[src/rtl/spi_pkg.sv]
// spi_pkg: shared SPI frame width, FSM states and synchronizer output modes
package spi_pkg;
  localparam int SPI_FRAME_W = 12;
  localparam int SYNC_LEVEL = 0;
  localparam int SYNC_RISE = 1;
  localparam int SYNC_FALL = 2;
  typedef enum logic [1:0] {IDLE, SKIP, SHIFT, TAIL} spi_state_e;
endpackage

[src/rtl/spi_sync_edge.sv]
// spi_sync_edge: multi-stage pin synchronizer emitting the level or a rise/fall pulse
module spi_sync_edge
  import spi_pkg::*;
#(
  parameter int SYNC_STAGES = 2,
  parameter int MODE = SYNC_LEVEL,
  parameter logic RST_VAL = 1'b0
) (
  input  logic clk,
  input  logic rst_n,
  input  logic d,
  output logic q
);
  logic [SYNC_STAGES-1:0] chain;
  always_ff @(posedge clk or negedge rst_n)
    if (!rst_n) chain <= {SYNC_STAGES{RST_VAL}};
    else chain <= {chain[SYNC_STAGES-2:0], d};
  generate
    if (MODE == SYNC_LEVEL) begin : g_level
      assign q = chain[SYNC_STAGES-1];
    end else begin : g_edge
      logic prev;
      always_ff @(posedge clk or negedge rst_n)
        if (!rst_n) prev <= RST_VAL;
        else prev <= chain[SYNC_STAGES-1];
      assign q = (MODE == SYNC_RISE) ? chain[SYNC_STAGES-1] & ~prev : ~chain[SYNC_STAGES-1] & prev;
    end
  endgenerate
endmodule

[src/rtl/spi_slave_rx.sv]
// spi_slave_rx: oversampled SPI frame receiver with a one-entry valid/ready output buffer
module spi_slave_rx
  import spi_pkg::*;
#(
  parameter int DATA_W = SPI_FRAME_W,
  parameter int SYNC_STAGES = 2,
  parameter int LEAD_SKIP = 1
) (
  input  logic              clk,
  input  logic              rst_n,
  input  logic              cs,
  input  logic              sclk,
  input  logic              mosi,
  output logic [DATA_W-1:0] dout,
  output logic              dout_valid,
  input  logic              dout_ready,
  output logic              frame_err,
  output logic              overrun,
  output logic              busy
);
  localparam int BW = $clog2(DATA_W + 1);
  localparam int SKW = $clog2(LEAD_SKIP + 2);
  spi_state_e state;
  logic cs_s, mosi_s, sclk_fall, done;
  logic [DATA_W-1:0] shreg;
  logic [BW-1:0] bit_cnt;
  logic [SKW-1:0] skip_cnt;
  spi_sync_edge #(.SYNC_STAGES(SYNC_STAGES), .MODE(SYNC_LEVEL), .RST_VAL(1'b1)) u_cs (
    .clk(clk), .rst_n(rst_n), .d(cs), .q(cs_s)
  );
  spi_sync_edge #(.SYNC_STAGES(SYNC_STAGES), .MODE(SYNC_FALL), .RST_VAL(1'b0)) u_sclk (
    .clk(clk), .rst_n(rst_n), .d(sclk), .q(sclk_fall)
  );
  spi_sync_edge #(.SYNC_STAGES(SYNC_STAGES), .MODE(SYNC_LEVEL), .RST_VAL(1'b0)) u_mosi (
    .clk(clk), .rst_n(rst_n), .d(mosi), .q(mosi_s)
  );
  always_ff @(posedge clk or negedge rst_n)
    if (!rst_n) begin
      state <= IDLE;
      shreg <= '0;
      bit_cnt <= '0;
      skip_cnt <= '0;
      done <= 1'b0;
      frame_err <= 1'b0;
    end else begin
      done <= 1'b0;
      frame_err <= 1'b0;
      case (state)
        IDLE: begin
          bit_cnt <= '0;
          skip_cnt <= '0;
          if (!cs_s) state <= (LEAD_SKIP == 0) ? SHIFT : SKIP;
        end
        SKIP:
          if (cs_s) begin
            state <= IDLE;
            frame_err <= 1'b1;
          end else if (sclk_fall) begin
            skip_cnt <= skip_cnt + SKW'(1);
            if (skip_cnt == SKW'(LEAD_SKIP - 1)) state <= SHIFT;
          end
        SHIFT:
          if (cs_s) begin
            state <= IDLE;
            frame_err <= 1'b1;
          end else if (sclk_fall) begin
            shreg <= {shreg[DATA_W-2:0], mosi_s};
            bit_cnt <= bit_cnt + BW'(1);
            if (bit_cnt == BW'(DATA_W - 1)) begin
              state <= TAIL;
              done <= 1'b1;
            end
          end
        TAIL: if (cs_s) state <= IDLE;
        default: state <= IDLE;
      endcase
    end
  always_ff @(posedge clk or negedge rst_n)
    if (!rst_n) begin
      dout <= '0;
      dout_valid <= 1'b0;
      overrun <= 1'b0;
    end else begin
      overrun <= done & dout_valid & ~dout_ready;
      if (done && (!dout_valid || dout_ready)) begin
        dout <= shreg;
        dout_valid <= 1'b1;
      end else if (dout_ready) dout_valid <= 1'b0;
    end
  assign busy = state != IDLE;
endmodule

[config.mk]
export PLATFORM = ihp-sg13g2
export DESIGN_NAME = spi_slave_rx
export DESIGN_NICKNAME = d
export VERILOG_FILES = /design/src/rtl/spi_pkg.sv /design/src/rtl/spi_sync_edge.sv /design/src/rtl/spi_slave_rx.sv
export SDC_FILE = /design/constraint.sdc
export NUM_CORES = 1
export LEC_CHECK = 0
export ABC_CLOCK_PERIOD_IN_PS = 1700
export BUFFER_PORTS_ARGS = -buffer_cell sg13g2_buf_2
export CAP_MARGIN = 15
export CORE_UTILIZATION = 50
export CTS_CLUSTER_DIAMETER = 50
export DETAILED_ROUTE_END_ITERATION = 12
export PLACE_DENSITY = 0.73
export SETUP_SLACK_MARGIN = 0.2
export SLEW_MARGIN = 20
export SYNTH_ARGS = -nofsm -noshare
export SYNTH_HDL_FRONTEND = slang
export SYNTH_HIERARCHICAL = 1
export SYNTH_SLANG_ARGS = --single-unit
[constraint.sdc]
create_clock -name clk -period 1.7 [get_ports clk]
set_input_delay 0.51 -clock clk [delete_from_list [all_inputs] [get_ports clk]]
set_output_delay 0.51 -clock clk [all_outputs]
set_load 0.005 [all_outputs]
==> impl_metrics.tcl <==
set metrics [dict create \
    status "finished, final reports clean" \
    critical_path.top_delay_family "simple AND/OR/NAND/NOR gates" \
    path_clk_slew_ns 0.04 \
    endpoint_kind "flip-flop" \
    crit_path_cell_trace "nor2b_2, nand2b_2, nor2_2, buf_1, mux2_2" \
    finish_stage_setup_viols 0 \
    drtAntennaViolNets 0 \
    ys_seq_area_share_pct 67.74 \
    clock-skew-final_ns 0.003064 \
    wl_um 4078 \
    drt_iter0_markers 31 \
    grt_antenna_before_repair 0 \
    pin_count_of_the_biggest_net_entering_global_routing 9 \
    start_util_pct 52.58 \
    achievable-frequency_ghz 0.8061 \
    max_slew.worst_pin.slew_ns 0.2405 \
    leakagePower_nw 170.8 \
    finalHoldViolations 0 \
    drive_above_1_share_pct 26.67 \
    final_net_count 168 \
    cts_hold_buffers 0 \
    critPathMaxStageDelay_ns 0.27 \
    final.setup.worst_slack_ns 0.4594 \
    synth_cell_type_count 28 \
    floorplan.die_area_sq_um 12970 \
    avgViaCountPerCell 5.885 \
    grt_setup_unrepaired "no" \
    wl_per_cell_um 24.72 \
    required_ns 1.81 \
    whs_ns 0.1965 \
    antenna_cells 0 \
    ys.warnings.count 6 \
    tapCellCount 0 \
    critPathKind "reg -> reg" \
    place_worst_setup_slack_ns 0.2728 \
    postCtsSetupBuffers 0 \
    power.ir.vdd_worst_uv 3641 \
    globalplace.congestion 0.4702 \
    grtUsageTotal_pct 4.858 \
    die_height_um 113.9 \
    row_count 20 \
    metal2_routed_wirelength_after_detailed_routing_um 2224 \
    final.fill_count 309 \
    synth_top_area_share_pct 67.74 \
    syn-instance-count 122 \
    pin_count 22 \
    syn_area_sq_um 3110 \
    hold_path.class "reg -> reg" \
    drv_fanout 0 \
    core_region_area_sq_um 5915 \
    critical_path.n_buffers_inverters 1 \
    power_per_cell_area_nw_per_um2 533.8 \
    synth_top_cell_by_area "dfrbpq_1" \
    area_added_between_synthesis_and_finish_pct 12.02 \
    cts_resized 0 \
    numPortBuffers 21 \
    max-cap-violations 0 \
    setup_tns_ns 0 \
    die_width_um 113.9 \
    slowest_stage "buf_1" \
    drt_drc_violations_left 0 \
    min_period_ns 1.241 \
    number_of_max_slew_violations_in_the_final_report 0 \
    place_hpwl_um 2985 \
    number_of_buffers_created_by_cts 9 \
    finalCritPeriodShare_pct 72.98 \
    synth_top_flop_cell "dfrbpq_1" \
    cts_tree "done" \
    cts_max_path_buffers 2 \
    seq_area_sq_um 2107 \
    grt_pass1_vias 1061 \
    cts.sinks 43 \
    syn_nets 128 \
    arrival_time_worst_endpoint_ns 1.35 \
    total_via_count_after_detailed_routing 971 \
    ys_ff_latch 43 \
    grt_pass1_wl_um 6631 \
    crit_path_max_fanout 8 \
    post_synth_main_area_contributors "dfrbpq_1 (68%), mux2_1 (12%), mux2_2 (3.2%), nand2_1 (1.6%), a21o_1 (1.6%)" \
    worstSkewPairLatency_ns 0.22 \
    first_pass_iters 3 \
    global_route.overflow_total 0 \
    timing.critical_path.from_type "flip-flop" \
    root_buffer "buf_4" \
    area_of_the_multi_input_gates_sq_um 898.1 \
    cts.htree.levels 3 \
    metal3RoutedLength_um 1839 \
    slew-limit-headroom_pct 90.41 \
    postSynthAreaPerCell_sq_um 25.49 \
    worst-r2r-setup-slack_ns 0.46 \
    metal4_wirelength_um 14 \
]
## Yosys cell counts, types with 2 or more instances
library cell and number:
nor2b_1 2, mux2_2 5, nand3_1 2, nor3_1 2
and2_1 2, mux2_1 21, a21oi_1 4, inv_2 2
buf_8 2, dfrbpq_1 43, o21ai_1 2, inv_1 5
nor2_1 4, nand3b_1 2, nand2_1 7, nand2b_2 2
a21o_1 4
## routing by layer
metal	up-vias	track usage (%)	part of all wire [%]
Metal4	0	0	0.34
Metal3	2	7.793	45
Metal2	437	12.13	55
Metal5	-	0	0
Metal1	532	-	-
## kinds of logic (layout without fill, tap and decap cells)
logic type	after synthesis	count (layout)	share of synthesized area, %
AND/OR/NAND/NOR	31	31	9.568
flip-flops	43	43	67.74
multiplexers	26	26	15.46
AO/OA/AOI/OAI	11	11	3.851
buffers and inverters	11	54	3.384
## cell usage in the layout, fill, tap and decap left out, types with 4 or more instances in the layout
cell      count
buf_2        22
mux2_1       21
buf_1        11
nor2_1        4
a21oi_1       4
buf_4         9
mux2_2        5
nand2_1       7
a21o_1        4
dfrbpq_1     43
inv_1        10
## metrics by stage
step           instance area, sq um  utilization [%]  instances  power [mW]
5_1_grt                        3484            58.90        165       1.916
2_1_floorplan                  3110                -        122       1.433
4_1_cts                        3484            58.90        165       1.873
3_3_place_gp                   3326            56.23        151       1.456
3_5_place_dp                   3326            56.23        151       1.458
6_report                       3484            58.90        165       1.859
## registers in the layout, indices dropped and copies added, names as in the netlist
register and flops:
dout 12, overrun 1, u_sclk/chain 2, u_cs/chain 2, dout_valid 1, bit_cnt 4
u_sclk/g_edge.prev 1, state 2, frame_err 1, u_mosi/chain 2, done 1, shreg 12
skip_cnt 2
## worst paths after layout
path | startpoint | endpoint | depth (start not counted)
min reg2reg | u_mosi/chain[0] | u_mosi/chain[1] | 0
max in group asynchronous | rst_n | dout[7] | 3
max reg2reg | u_sclk/g_edge.prev | shreg[0] | 5
min in group asynchronous | rst_n | u_sclk/chain[0] | 1
min | u_mosi/chain[0] | u_mosi/chain[1] | 0
max | u_sclk/g_edge.prev | shreg[0] | 5
## power breakdown
group          switching, mW  total [mW]  internal, mW
Clock                  0.216       0.419         0.203
Sequential           0.00654        1.39          1.38
Combinational         0.0291      0.0530        0.0239
Total                  0.252        1.86          1.61
## layout make-up
cell class / count / share of cell area (%)
clock buffer: 9 / 3.750
timing repair buffer: 33 / 8.021
clock inverter: 5 / 0.7812
inverter: 7 / 1.198
sequential: 43 / 60.47
multi-input combinational: 68 / 25.78
(Power assumes the default switching activity.)
